--- config.mk ---
export PLATFORM = asap7
export DESIGN_NAME = seq_averager
export DESIGN_NICKNAME = d
export VERILOG_FILES = /design/src/rtl/seq_averager.sv
export SDC_FILE = /design/constraint.sdc
export NUM_CORES = 1
export LEC_CHECK = 0
export ABC_AREA = 1
export BUFFER_PORTS_ARGS = -buffer_cell BUFx2_ASAP7_75t_R
export CORE_ASPECT_RATIO = 1.4
export CORE_MARGIN = 2
export CORE_UTILIZATION = 62
export CORNER = TC
export CTS_CLUSTER_DIAMETER = 20
export DETAILED_ROUTE_END_ITERATION = 10
export PLACE_DENSITY = 0.78
export SYNTH_ARGS = -nofsm -noshare
export SYNTH_HDL_FRONTEND = slang
export SYNTH_SLANG_ARGS = --single-unit
--- constraint.sdc ---
# times in ps, capacitances in fF
create_clock -name clk -period 467 [get_ports clk]
set_clock_uncertainty 5 [all_clocks]
set_input_delay 70.05 -clock clk [delete_from_list [all_inputs] [get_ports clk]]
set_output_delay 70.05 -clock clk [all_outputs]
set_load 5 [all_outputs]
--- src/rtl/seq_averager.sv ---
// Signed N-sample averager with round-half-up, block or sliding window, and a
// 1-bit-per-clock restoring divider that produces the exact rounded mean.
//   state   | meaning
//   COLLECT | accepting samples into the window
//   DIV     | WIDTH restoring-divide iterations, then result latch
//   OUT     | result presented until out_ready
module seq_averager #(
  parameter int WIDTH = 6,
  parameter int N     = 9,
  parameter int SLIDE = 0
) (
  input  logic                    clk,
  input  logic                    rst_n,
  input  logic                    flush,
  input  logic                    in_valid,
  output logic                    in_ready,
  input  logic signed [WIDTH-1:0] in_data,
  output logic                    out_valid,
  input  logic                    out_ready,
  output logic signed [WIDTH-1:0] out_data
);
  localparam int SW = WIDTH + $clog2(N);
  localparam int DW = SW + 3;
  localparam int CW = $clog2(N + 1);
  localparam int IW = $clog2(WIDTH + 1);
  // 2*N*2^(WIDTH-1): top divisor alignment and also the offset that makes the numerator non-negative
  localparam logic [DW-1:0] DSH0  = DW'(2 * N * (2 ** (WIDTH - 1)));
  localparam logic [DW-1:0] NUM_K = DW'(N + 2 * N * (2 ** (WIDTH - 1)));

  typedef enum logic [1:0] {COLLECT, DIV, OUT} state_t;

  state_t                  state_q, state_d;
  logic signed [SW-1:0]    sum_q, sum_d, sum_nxt, in_ext, ev_ext;
  logic [CW-1:0]           cnt_q, cnt_d;
  logic [DW-1:0]           rem_q, rem_d, dsh_q, dsh_d, num;
  logic [WIDTH-1:0]        quo_q, quo_d;
  logic [IW-1:0]           iter_q, iter_d;
  logic signed [WIDTH-1:0] res_q, res_d, evict;
  logic                    acc, win_done;

  assign in_ready  = (state_q == COLLECT) && !flush;
  assign acc       = in_valid && in_ready;
  assign win_done  = acc && (cnt_q >= CW'(N - 1));
  assign out_valid = (state_q == OUT);
  assign out_data  = res_q;

  assign in_ext  = {{(SW-WIDTH){in_data[WIDTH-1]}}, in_data};
  assign ev_ext  = {{(SW-WIDTH){evict[WIDTH-1]}}, evict};
  assign sum_nxt = sum_q + in_ext - ev_ext;
  assign num     = {{(DW-SW-1){sum_nxt[SW-1]}}, sum_nxt, 1'b0} + NUM_K;

  if (SLIDE != 0) begin : g_slide
    localparam int PW = $clog2(N);
    logic signed [WIDTH-1:0] win_q [N];
    logic [PW-1:0]           ptr_q;

    always_ff @(posedge clk or negedge rst_n) begin
      if (!rst_n) begin
        ptr_q <= '0;
        for (int i = 0; i < N; i++) win_q[i] <= '0;
      end else if (flush) begin
        ptr_q <= '0;
        for (int i = 0; i < N; i++) win_q[i] <= '0;
      end else if (acc) begin
        win_q[ptr_q] <= in_data;
        ptr_q        <= (ptr_q == PW'(N - 1)) ? '0 : ptr_q + 1'b1;
      end
    end

    // cleared slots read as zero, so eviction is harmless before the window fills
    assign evict = win_q[ptr_q];
  end else begin : g_block
    assign evict = '0;
  end

  always_comb begin
    state_d = state_q;
    sum_d   = sum_q;
    cnt_d   = cnt_q;
    rem_d   = rem_q;
    dsh_d   = dsh_q;
    quo_d   = quo_q;
    iter_d  = iter_q;
    res_d   = res_q;
    if (flush) begin
      state_d = COLLECT;
      sum_d   = '0;
      cnt_d   = '0;
      rem_d   = '0;
      dsh_d   = '0;
      quo_d   = '0;
      iter_d  = '0;
      res_d   = '0;
    end else begin
      case (state_q)
        COLLECT: begin
          if (acc) begin
            if (SLIDE != 0) begin
              sum_d = sum_nxt;
              if (cnt_q != CW'(N)) cnt_d = cnt_q + 1'b1;
            end else begin
              sum_d = win_done ? '0 : sum_nxt;
              cnt_d = win_done ? '0 : cnt_q + 1'b1;
            end
            if (win_done) begin
              state_d = DIV;
              rem_d   = num;
              dsh_d   = DSH0;
              quo_d   = '0;
              iter_d  = IW'(WIDTH);
            end
          end
        end
        DIV: begin
          if (iter_q != '0) begin
            if (rem_q >= dsh_q) begin
              rem_d = rem_q - dsh_q;
              quo_d = {quo_q[WIDTH-2:0], 1'b1};
            end else begin
              quo_d = {quo_q[WIDTH-2:0], 1'b0};
            end
            dsh_d  = dsh_q >> 1;
            iter_d = iter_q - 1'b1;
          end else begin
            // removing the 2^(WIDTH-1) bias is an MSB flip in WIDTH bits
            res_d   = {~quo_q[WIDTH-1], quo_q[WIDTH-2:0]};
            state_d = OUT;
          end
        end
        OUT: begin
          if (out_ready) begin
            res_d   = '0;
            state_d = COLLECT;
          end
        end
        default: state_d = COLLECT;
      endcase
    end
  end

  always_ff @(posedge clk or negedge rst_n) begin
    if (!rst_n) begin
      state_q <= COLLECT;
      sum_q   <= '0;
      cnt_q   <= '0;
      rem_q   <= '0;
      dsh_q   <= '0;
      quo_q   <= '0;
      iter_q  <= '0;
      res_q   <= '0;
    end else begin
      state_q <= state_d;
      sum_q   <= sum_d;
      cnt_q   <= cnt_d;
      rem_q   <= rem_d;
      dsh_q   <= dsh_d;
      quo_q   <= quo_d;
      iter_q  <= iter_d;
      res_q   <= res_d;
    end
  end

endmodule
After elaboration in Yosys (flattened, before gate mapping)

Cells that the tools add are included.

Output and inout bits: 8
Bits of input ports: 11
Flip-flop bits (word level): 57
Logic and storage cells: 79

Add/subtract/negate cells: 5
Reductions and logical operators: 15
Magnitude comparators: 2
Multiplexer cells: 40
Eq/ne operators: 8
Bitwise operators: 1

Operators with widths:

| kind                                                   | number |
|---|---|
| two-way mux 13 bit                                     | 9 |
| case mux 13 bit (2 select lines)                       | 2 |
| two-way mux 6 bit                                      | 7 |
| two-way mux 10 bit                                     | 4 |
| case mux 6 bit (2 select lines)                        | 2 |
| two-way mux 4 bit                                      | 4 |
| inequality test 3 bit (second input constant)          | 5 |
| >= comparator 13 bit                                   | 1 |
| subtractor 13 bit                                      | 1 |
| adder 11 x 11 -> 12 bit (second input constant)        | 1 |
| two-way mux 3 bit                                      | 4 |
| adder 10 x 6 -> 10 bit                                 | 1 |
| two-way mux 2 bit                                      | 5 |
| nonzero test 3 bit                                     | 3 |
| AND reduction 4 bit                                    | 2 |
| case mux 2 bit (3 select lines)                        | 1 |
| case mux 3 bit (2 select lines)                        | 1 |
| AND reduction 5 bit                                    | 1 |
| adder 4 x 1 -> 4 bit (second input constant)           | 1 |
| >= comparator 4 bit (second input constant)            | 1 |
| nonzero test 2 bit                                     | 2 |
| logical AND 1 bit                                      | 3 |
| inequality test 3 x 2 -> 1 bit (second input constant) | 1 |
| AND reduction 3 bit                                    | 1 |
| 8 further kinds                                        | 8 |

Logic depth before layout (Yosys ltp)

Gate-level depths: netlist (run 1).

Depth after elaboration: 8
Depth in mapped cells: 13
Depth with buffers taken out: 12

Worst setup path before layout (run 1)

No wires, ideal clock.

Kind: reg2reg
From: register dsh_q[1]
To: register rem_q[10]
Slack: 112.0 ps
Buffers on the path: 1
Stages on the path, launching flop included: 12
Library setup time: 23.4 ps
Period minus slack after synthesis: 355.0 ps
Data required time: 438.6 ps
Data arrival time: 326.6 ps
Cell sequence: DFFASRHQNx1 > XOR2x2 > NOR2x2 > AOI21x1 > NOR2x1 > OAI21x1 > NAND3x2 > NOR2x2 > AOI21x1 > BUFx6f > NAND3x1 > OAI21x1

Cells in the longest elaborated chain, start to end: 5
Elaborated cells between the ends (all ways): 8
Those cells by class: 1 x add/sub; 1 x order compare; 1 x eq/ne; 4 x mux; 1 x reduce/logical

RTL lines:

| item                             | line | RTL |
|---|---|---|
| start, declared                  | 35   | `logic [DW-1:0] rem_q, rem_d, dsh_q, dsh_d, num;` |
| start signal, assigned           | 156  | `dsh_q <= dsh_d;` |
| subtractor 13 bit                | 117  | `rem_d = rem_q - dsh_q;` |
| two-way mux 13 bit               | 116  | `if (rem_q >= dsh_q) begin` |
| two-way mux 13 bit               | 115  | `if (iter_q != '0) begin` |
| case mux 13 bit (2 select lines) | 95   | `case (state_q)` |
| two-way mux 13 bit               | 85   | `if (flush) begin` |
| end signal, assigned             | 155  | `rem_q <= rem_d;` |
| end, declared                    | 35   |  |

Several ways; a longest one is shown, not always the timed one. The select of a mux whose other input is x is not followed.
A chain may end at the register's enable or synchronous reset.

Final worst setup path (run 1)

From: register state_q[1]
To: register rem_q[2]

Cells in the longest elaborated chain, start to end: 6
Elaborated cells between the ends (all ways): 13
Those cells by class: 5 x eq/ne; 2 x mux; 6 x reduce/logical

RTL lines:

| item                                   | line   | RTL |
|---|---|---|
| start, declared                        | 32     | `state_t state_q, state_d;` |
| start signal, assigned                 | 152    | `state_q <= state_d;` |
| logical NOT 2 bit                      | 41, 95 |  |
| logical AND 1 bit                      | 41     | `assign in_ready = (state_q == COLLECT) && !flush;` |
| logical AND 1 bit                      | 42     | `assign acc = in_valid && in_ready;` |
| logical AND 1 bit                      | 43     | `assign win_done = acc && (cnt_q >= CW'(N - 1));` |
| inequality test 3 bit (no source line) | n/a    |  |
| AND reduction 5 bit (no source line)   | n/a    |  |

Several ways; a longest one is shown, not always the timed one.

==> results of run 1 <==
metrics by stage:
stage / worst slack [ps] / util, %
2_1_floorplan: 112 / -
3_3_place_gp: 83.6 / 71.1
3_5_place_dp: 77.4 / 71.1
4_1_cts: 72.4 / 72.1
5_1_grt: 55.2 / 72.1
6_report: 67.9 / 72.1
where the power goes:
group	internal, mW	total, mW	leakage [nW]	switching [mW]
Clock	0.0245	0.0737	1.06	0.0492
Sequential	0.166	0.209	8.25	0.0432
Combinational	0.268	0.622	29.3	0.354
Total	0.458	0.904	38.6	0.446
placed cells by master (no fill, tap or decap), drive strengths merged, types with 3 or more instances in the layout:
| cell type | n |
|---|---|
| BUF | 29 |
| AND3 | 13 |
| AO21 | 35 |
| XOR2 | 19 |
| AND2 | 10 |
| NAND2 | 33 |
| OA21 | 9 |
| OA211 | 4 |
| OR2 | 3 |
| DFFASRHQN | 54 |
| NAND3 | 5 |
| NOR2 | 43 |
| TIEHI | 54 |
| OAI22 | 9 |
| OR3 | 7 |
| INV | 84 |
| OAI21 | 25 |
| AO32 | 21 |
| AOI21 | 16 |
| XNOR2 | 11 |
state kept, by name, indices dropped and copies added, names as in the netlist:
signal	flops
cnt_q	4
dsh_q	10
iter_q	3
out_data	6
quo_q	6
rem_q	13
state_q	2
sum_q	10
layer usage:
metal | routed length [um] | global-route usage (%) | share of wire (%)
M2 | 317 | 14.5 | 33
M6 | 0 | 0 | 0
M5 | 19 | 1.43 | 2.0
M4 | 88 | 1.43 | 9.1
M3 | 546 | 15.2 | 56
M7 | 0 | 0 | 0
cell families (layout without fill, tap and decap cells):
group                      after synthesis  in the layout
AOI/OAI and AO/OA                      122            122
and+or+nand+nor                        115            115
buffers and inverters                   93            113
DFF                                     54             54
xor gates and xnor gates                30             30
adders and majority gates                4              4
other                                    1             54
area by class of cell:
class	count	area share [%]
flip-flops and latches	54	33.3
inverters	81	5.89
tie cells	54	3.85
clock inverters	3	0.570
multi-input cells	271	48.7
well taps	80	3.80
clock buffers	5	0.831
repair buffers	24	2.99
cell usage after synthesis, drive strengths merged:
cell	n
OR2	3
TIEHI	1
AND4	1
OR3	7
DFFASRHQN	54
AO32	21
MAJ	2
OA211	4
OAI21	25
FA	2
BUF	12
OA21	9
AND2	10
XOR2	19
AO21	35
NAND3	5
NOR2	43
XNOR2	11
AOI21	16
NAND2	33
OAI22	9
AO22	2
AOI22	1
INV	81
AND3	13
final timing paths:
kind | end | cells after the start | slack (ps) | startpoint
hold reg to reg | iter_q[1]$_DFFE_PN0P_ | 1 | 52 | iter_q[1]$_DFFE_PN0P_
min in group asynchronous | rem_q[7]$_DFFE_PN0P_ | 1 | 41 | rst_n
setup / recovery | rem_q[2]$_DFFE_PN0P_ | 9 | 68 | state_q[1]$_DFFE_PN0P_
setup reg to reg | rem_q[2]$_DFFE_PN0P_ | 9 | 68 | state_q[1]$_DFFE_PN0P_
hold / removal | iter_q[1]$_DFFE_PN0P_ | 3 | 33 | flush
max in group asynchronous | state_q[1]$_DFFE_PN0P_ | 1 | 358 | rst_n
worst max-delay path, stage by stage, from the launching register on:
cell         delay, ps
DFFASRHQNx1         83
AND2x2              38
NAND2x1             37
AND2x2              39
AO21x1              32
AO21x1              33
AOI21x1             37
BUFx3               46
NOR2x1              14
AO21x1              17
==> metrics.cfg, run 1 <==
[outcome]
status = complete, no violations

[final_layout]
nFillCells = 449
areaGrowthSynthToFinish_pct = 11.6
diodes = 0
stdcell_count = 572
seq_area_um2 = 20.5
multi_input_area_um2 = 29.9
final_area_um2 = 61.4
drive_gt1_share_pct = 21.1
finalNetCount = 504

[floorplanning]
dieArea_um2 = 181
core_um2 = 85.1
ioPinCount = 19
die_w_um = 12.0
die_y_um = 15.1
start_util_pct = 64.6
rows = 40

[sta]
tns_ps = 0
whs_ps = 33.0
rsz0062_at_grt = no
setup_viol = 0
worstMarginPinSlew_ps = 257
fmax_mhz = 2510
fin_crit_ps = 399
slew_headroom_pct = 19.8
final_max_slew_viol_count = 0
hold_viol_final = 0
period_share_pct = 85.5

[synth]
syn_avg_cell_area_um2 = 0.131
synthSimpleGateAreaFrac_pct = 20.1
synth_area_leaders = DFFASRHQNx1 (37%), NOR2x1 (6.2%), INVx1 (6.0%)
netlist_area_um2 = 55.0
synth_top_area_cell = DFFASRHQNx1
yosysTopAreaCellShare_pct = 37.2
synth_comb_area_leader = compound AO/OA/AOI/OAI gates
synth-xor-area-share_pct = 8.75
synth.ff_latch_count = 54
yosys_warnings = 1
synthAdderAreaFrac_pct = 1.22
seq_area_frac_synth_pct = 37.2
ys_types = 30
syn_inst = 419
synth_compound_area_share_pct = 24.4

[power]
irDropWorstVdd_mv = 4.75
total_power_mw = 0.904
p_leak_nw = 38.6
p_per_area_nw_per_um2 = 14700

[global_route]
grt_pass1_wl_um = 1630
grt_pass1_vias = 3563
overflow = 0
grt_usage_pct = 6.78
grt_max_degree = 55

[detailed_routing]
finalWirelength_um = 971
drc = 0
routedWlPerCell_um = 1.70
postRouteAntennaNets = 0
drt_iter0_markers = 83
dr.pass1.iters = 4
vias = 3724
vias_per_cell = 6.51

[place]
place_hpwl_um = 778
place.port_buffers = 18
globalplace.congestion = 0.571
place_area_um2 = 60.5
dp_cells = 564

[critical_path]
cp-start-kind = flip-flop
cp_data_arrival_time_ps = 439
cp.required_ps = 507
crit_fanout = 11
critPathKind = flip-flop to flip-flop
end_kind = flip-flop

[clock_tree]
clock_latency_ps = 62
cts_max_level = 2
ctsHoldBuffers = 0
clockBufferDepth = 2
cts_setup_buffers = 0
cts.sink_count = 54
ctsResizeCount = 0
cts_inserted_buffers = 5
clkTransAtPathRegs_ps = 33
cts_tree = done
cts_root_buffer = BUFx4

[flow_run]
timing.max_cap.violations = 0

[min_path]
hp-class = input port to flip-flop

(Power assumes the default switching activity.)
==> inputs of run 2 (changes only) <==
--- a/config.mk
+++ b/config.mk
@@ -7,8 +7,8 @@
 export LEC_CHECK = 0
 export ABC_AREA = 1
 export BUFFER_PORTS_ARGS = -buffer_cell BUFx2_ASAP7_75t_R
+export CAP_MARGIN = 20
 export CORE_ASPECT_RATIO = 1.4
-export CORE_MARGIN = 2
 export CORE_UTILIZATION = 62
 export CORNER = TC
 export CTS_CLUSTER_DIAMETER = 20
==> metrics.cfg, run 2 (synthesis results as in run 1) <==
[detailed_routing]
finalWirelength_um = 919  ; was 971 um
drt-m2-wl_um = 315  ; was 317 um
wl_m3_um = 513  ; was 546 um
vias = 3701  ; was 3724
dr_wl_m4_um = 74  ; was 88 um
routedWlPerCell_um = 1.60  ; was 1.70 um
postRouteAntennaNets = 0  ; unchanged
drt_iter0_markers = 72  ; was 83
vias_per_cell = 6.46  ; was 6.51
dr.pass1.iters = 4  ; unchanged
drc = 0  ; unchanged

[place]
place.port_buffers = 18  ; unchanged
place_ws_ps = 46.1  ; was 77.4 ps
place_hpwl_um = 731  ; was 778 um
dp_cells = 565  ; was 564
globalplace.congestion = 0.538  ; was 0.571

[critical_path]
crit_fanout = 11  ; unchanged
slowest_delay_ps = 82  ; was 83 ps
r2r_start = state_q[1]$_DFFE_PN0P_  ; unchanged
crit_path_cell_trace = AND2x2 > NAND2x1 > AND2x2 > AO21x1 > AO21x1 > AOI21x1 > BUFx3 > NOR2x1 > AO21x1  ; unchanged
cp_top_family = compound AO/OA/AOI/OAI gates  ; was simple AND/OR/NAND/NOR gates
cp-start-kind = flip-flop  ; unchanged
end_kind = flip-flop  ; unchanged
critPathMostFrequentCell = AO21x1  ; unchanged
critPathKind = flip-flop to flip-flop  ; unchanged
cp.required_ps = 507  ; about the same
cp_data_arrival_time_ps = 473  ; was 439 ps
path_buf_inv = 1  ; unchanged
slowest_stage = DFFASRHQNx1  ; unchanged
startpoint = state_q[1]$_DFFE_PN0P_  ; unchanged

[clock_tree]
cts_inserted_buffers = 5  ; unchanged
clock_latency_ps = 62  ; about the same
cts_tree = done  ; unchanged
clkTransAtPathRegs_ps = 33  ; about the same
cts_setup_buffers = 0  ; unchanged
ctsHoldBuffers = 0  ; unchanged
cts.sink_count = 54  ; unchanged
clockBufferDepth = 2  ; unchanged
ctsResizeCount = 0  ; unchanged
cts_max_level = 2  ; unchanged
cts_root_buffer = BUFx4  ; unchanged

[final_layout]
nFillCells = 457  ; was 449
multi_input_area_um2 = 29.9  ; unchanged
largest_reg_flops = 13  ; unchanged
drive_gt1_share_pct = 21.3  ; was 21.1%
seq_area_um2 = 20.5  ; unchanged
largestRegisters = rem_q x13, dsh_q x10, sum_q x10  ; unchanged
finalNetCount = 505  ; was 504
areaGrowthSynthToFinish_pct = 12.2  ; was 11.6%
stdcell_count = 573  ; was 572
diodes = 0  ; unchanged
regMostFlops = rem_q  ; unchanged
final_cell_mix = INVx1 (76), DFFASRHQNx1 (54), TIEHIx1 (54), NOR2x1 (39), AO21x1 (35)  ; unchanged
final_common_cell = INVx1  ; unchanged

[flow_run]
timing.max_cap.violations = 0  ; unchanged

[floorplanning]
core_um2 = 85.1  ; unchanged
start_util_pct = 64.6  ; unchanged
die_y_um = 13.1  ; was 15.1 um
rows = 40  ; unchanged
ioPinCount = 19  ; unchanged
dieArea_um2 = 131  ; was 181 um2
die_w_um = 9.96  ; was 12.0 um

[sta]
tns_ps = 0  ; unchanged
worstMarginPinSlew_ps = 237  ; was 257 ps
rsz0062_at_grt = no  ; unchanged
fin_crit_ps = 433  ; was 399 ps
hold_viol_final = 0  ; unchanged
period_share_pct = 92.6  ; was 85.5%
setup_viol = 0  ; unchanged
timing.final.ws_setup_ps = 34.4  ; was 67.9 ps
final_max_slew_viol_count = 0  ; unchanged
fmax_mhz = 2310  ; was 2510 MHz
slew_headroom_pct = 26.1  ; was 19.8%

[power]
p_per_area_nw_per_um2 = 14700  ; about the same
p_leak_nw = 38.7  ; was 38.6 nW
total_power_mw = 0.904  ; about the same
irDropWorstVdd_mv = 4.20  ; was 4.75 mV

[global_route]
use_m2_pct = 19.6  ; was 14.5%
overflow = 0  ; unchanged
gr-max-usage-layer = M3  ; unchanged
grt_usage_pct = 9.00  ; was 6.78%
grt_pass1_vias = 3398  ; was 3563
m3_usage_pct = 20.1  ; was 15.2%
grt_pass1_wl_um = 1560  ; was 1630 um
grt_use_m4_pct = 1.72  ; was 1.43%
grt_max_degree = 55  ; unchanged

[min_path]
hold_start = flush  ; unchanged
hp-class = input port to flip-flop  ; unchanged

[outcome]
status = complete, no violations  ; unchanged

[run 2: tightest hold or removal path: stages]
cell and delay (ps):
BUFx2 22, AO21x1 20, OAI22x1 9
[run 2: worst paths after layout]
check | to | slack (ps) | cells after the start
setup reg to reg | rem_q[3]$_DFFE_PN0P_ | 34 | 9
hold reg to reg | iter_q[1]$_DFFE_PN0P_ | 50 | 1
min in group asynchronous | sum_q[7]$_DFFE_PN0P_ | 46 | 1
setup / recovery | rem_q[3]$_DFFE_PN0P_ | 34 | 9
max in group asynchronous | dsh_q[8]$_DFFE_PN0P_ | 364 | 1
hold / removal | iter_q[1]$_DFFE_PN0P_ | 36 | 3
[run 2: metal layers]
metal  vias up  part of all wire (%)
M5           0                   1.6
M6           0                     0
M2        2039                    34
M3         186                    56
M4          18                   8.1
M1        1458                     -
M7           -                     0
[run 2: area by class of cell]
type,count,share of cell area (%)
inverters,81,5.86
well taps,80,3.78
clock inverters,3,0.922
repair buffers,25,3.12
clock buffers,5,0.827
multi-input cells,271,48.5
flip-flops and latches,54,33.2
tie cells,54,3.83
[run 2: where the power goes]
| part | switching (mW) | internal (mW) | leakage (nW) |
|---|---|---|---|
| registers | 0.0431 | 0.166 | 8.25 |
| logic | 0.351 | 0.270 | 29.4 |
| clock network | 0.0500 | 0.0247 | 1.05 |
| total | 0.444 | 0.460 | 38.7 |
[run 2: per-stage QoR]
step / utilization, % / area [um2] / hold WS (ps)
CTS: 72.5 / 61.7 / 33.9
floorplan: - / 57.3 / 43.9
detailed placement: 71.2 / 60.6 / 49.5
finish: 72.5 / 61.7 / 35.7
global placement: 71.2 / 60.6 / 51.1
global route: 72.5 / 61.7 / 33.5
==> inputs of run 3 (changes only) <==
--- a/config.mk
+++ b/config.mk
@@ -14,6 +14,7 @@
 export CTS_CLUSTER_DIAMETER = 20
 export DETAILED_ROUTE_END_ITERATION = 10
 export PLACE_DENSITY = 0.78
+export REMOVE_ABC_BUFFERS = 1
 export SYNTH_ARGS = -nofsm -noshare
 export SYNTH_HDL_FRONTEND = slang
 export SYNTH_SLANG_ARGS = --single-unit
==> metrics.cfg, run 3 (synthesis results as in run 1) <==
[outcome]
status = complete, no violations  ; unchanged

[floorplanning]
start_util_pct = 64.6  ; unchanged
core_um2 = 85.1  ; unchanged
dieArea_um2 = 131  ; unchanged
die_w_um = 9.96  ; unchanged
ioPinCount = 19  ; unchanged
rows = 40  ; unchanged
die_y_um = 13.1  ; unchanged

[final_layout]
regMostFlops = rem_q  ; unchanged
final_cell_mix = INVx1 (76), DFFASRHQNx1 (54), TIEHIx1 (54), NOR2x1 (39), AO21x1 (35)  ; unchanged
drive_gt1_share_pct = 21.1  ; was 21.3%
multi_input_area_um2 = 29.9  ; unchanged
finalNetCount = 504  ; was 505
diodes = 0  ; unchanged
final_util_pct = 72.3  ; was 72.5%
nFillCells = 449  ; was 457
final_common_cell = INVx1  ; unchanged
areaGrowthSynthToFinish_pct = 11.9  ; was 12.2%
largest_reg_flops = 13  ; unchanged
seq_area_um2 = 20.5  ; unchanged
stdcell_count = 572  ; was 573
largestRegisters = rem_q x13, dsh_q x10, sum_q x10  ; unchanged

[detailed_routing]
vias = 3689  ; was 3701
drc = 0  ; unchanged
postRouteAntennaNets = 0  ; unchanged
routedWlPerCell_um = 1.62  ; was 1.60 um
finalWirelength_um = 926  ; was 919 um
vias_per_cell = 6.45  ; was 6.46
drt_iter0_markers = 46  ; was 72
dr.pass1.iters = 4  ; unchanged

[critical_path]
slowest_stage = DFFASRHQNx1  ; unchanged
path_buf_inv = 2  ; was 1
crit_path_cell_trace = AND2x2 > NAND2x1 > AND2x2 > AO21x1 > AO21x1 > BUFx3 > INVx1 > OA211x2 > AO21x1  ; was AND2x2 > NAND2x1 > AND2x2 > AO21x1 > AO21x1 > AOI21x1 > BUFx3 > NOR2x1 > AO21x1
critPathKind = flip-flop to flip-flop  ; unchanged
cp_top_family = compound AO/OA/AOI/OAI gates  ; unchanged
cp-start-kind = flip-flop  ; unchanged
crit_fanout = 20  ; was 11
cp_data_arrival_time_ps = 478  ; was 473 ps
end_kind = flip-flop  ; unchanged
cp.required_ps = 519  ; was 507 ps
critPathMostFrequentCell = AO21x1  ; unchanged
slowest_delay_ps = 81  ; was 82 ps

[clock_tree]
cts_setup_buffers = 0  ; unchanged
cts_max_level = 2  ; unchanged
cts_inserted_buffers = 5  ; unchanged
clock_latency_ps = 61  ; was 62 ps
clockBufferDepth = 2  ; unchanged
clkTransAtPathRegs_ps = 31  ; was 33 ps
cts_tree = done  ; unchanged
ctsResizeCount = 0  ; unchanged
ctsHoldBuffers = 0  ; unchanged
cts_root_buffer = BUFx4  ; unchanged
cts.sink_count = 54  ; unchanged

[global_route]
grt_pass1_vias = 3473  ; was 3398
grt_pass1_wl_um = 1580  ; was 1560 um
grt_usage_pct = 9.16  ; was 9.00%
overflow = 0  ; unchanged
grt_max_degree = 55  ; unchanged

[sta]
final_max_slew_viol_count = 0  ; unchanged
fin_crit_ps = 426  ; was 433 ps
slew_headroom_pct = 24.7  ; was 26.1%
tns_ps = 0  ; unchanged
rsz0062_at_grt = no  ; unchanged
setup_viol = 0  ; unchanged
hold_viol_final = 0  ; unchanged
fmax_mhz = 2350  ; was 2310 MHz
worstMarginPinSlew_ps = 241  ; was 237 ps
period_share_pct = 91.2  ; was 92.6%

[place]
place.port_buffers = 18  ; unchanged
globalplace.congestion = 0.557  ; was 0.538
place_hpwl_um = 743  ; was 731 um
dp_cells = 564  ; was 565

[power]
p_per_area_nw_per_um2 = 14600  ; was 14700 nW/um2
irDropWorstVdd_mv = 4.31  ; was 4.20 mV
p_leak_nw = 38.5  ; was 38.7 nW
total_power_mw = 0.898  ; was 0.904 mW

[flow_run]
timing.max_cap.violations = 0  ; unchanged

[min_path]
hp-class = input port to flip-flop  ; unchanged

[run 3: cell types whose count changed in the layout (fill, tap and decap cells not counted), sizes merged]
cell | previous run | this run
BUF | 30 | 29
[run 3: final timing paths]
path | start | endpoint | slack, ps | cells after the start
worst max-delay path | state_q[1]$_DFFE_PN0P_ | dsh_q[6]$_DFFE_PN0P_ | 41 | 9
worst min-delay path | flush | iter_q[1]$_DFFE_PN0P_ | 37 | 3
worst max register to register | state_q[1]$_DFFE_PN0P_ | dsh_q[6]$_DFFE_PN0P_ | 41 | 9
worst min register to register | iter_q[1]$_DFFE_PN0P_ | iter_q[1]$_DFFE_PN0P_ | 51 | 1
max in group asynchronous | rst_n | rem_q[4]$_DFFE_PN0P_ | 360 | 1
min in group asynchronous | rst_n | sum_q[7]$_DFFE_PN0P_ | 47 | 1
[run 3: layout make-up]
cell class	instances	area share, %
Multi-Input combinational cell	271	48.6
Tap cell	80	3.79
Inverter	81	5.88
Tie cell	54	3.84
Sequential cell	54	33.3
Timing Repair Buffer	24	2.99
Clock buffer	5	0.829
Clock inverter	3	0.805
[run 3: per-layer routing]
| metal | global-route usage (%) | part of all wire (%) | routed length [um] | vias up |
|---|---|---|---|---|
| M6 | 0 | 0 | 0 | 0 |
| M1 | - | - | - | 1456 |
| M5 | 1.91 | 1.9 | 18 | 0 |
| M4 | 1.84 | 8.1 | 75 | 21 |
| M7 | 0 | 0 | 0 | - |
| M3 | 20.9 | 56 | 518 | 185 |
| M2 | 19.4 | 34 | 313 | 2027 |
[run 3: where the power goes]
| group | switching [mW] | internal, mW |
|---|---|---|
| logic | 0.351 | 0.268 |
| clock network | 0.0471 | 0.0235 |
| registers | 0.0424 | 0.166 |
| total | 0.441 | 0.457 |
[run 3: metrics by stage]
stage,area (um2),setup WS (ps),hold WS (ps)
2_1_floorplan,56.4,10.0,43.9
3_3_place_gp,60.5,55.9,50.2
3_5_place_dp,60.5,49.0,51.4
4_1_cts,61.5,45.1,35.6
5_1_grt,61.5,26.0,34.6
6_report,61.5,40.9,36.6
[run 3: worst min-delay path: stages]
cell and delay, ps:
BUFx2 21, AO21x1 20, OAI22x1 9
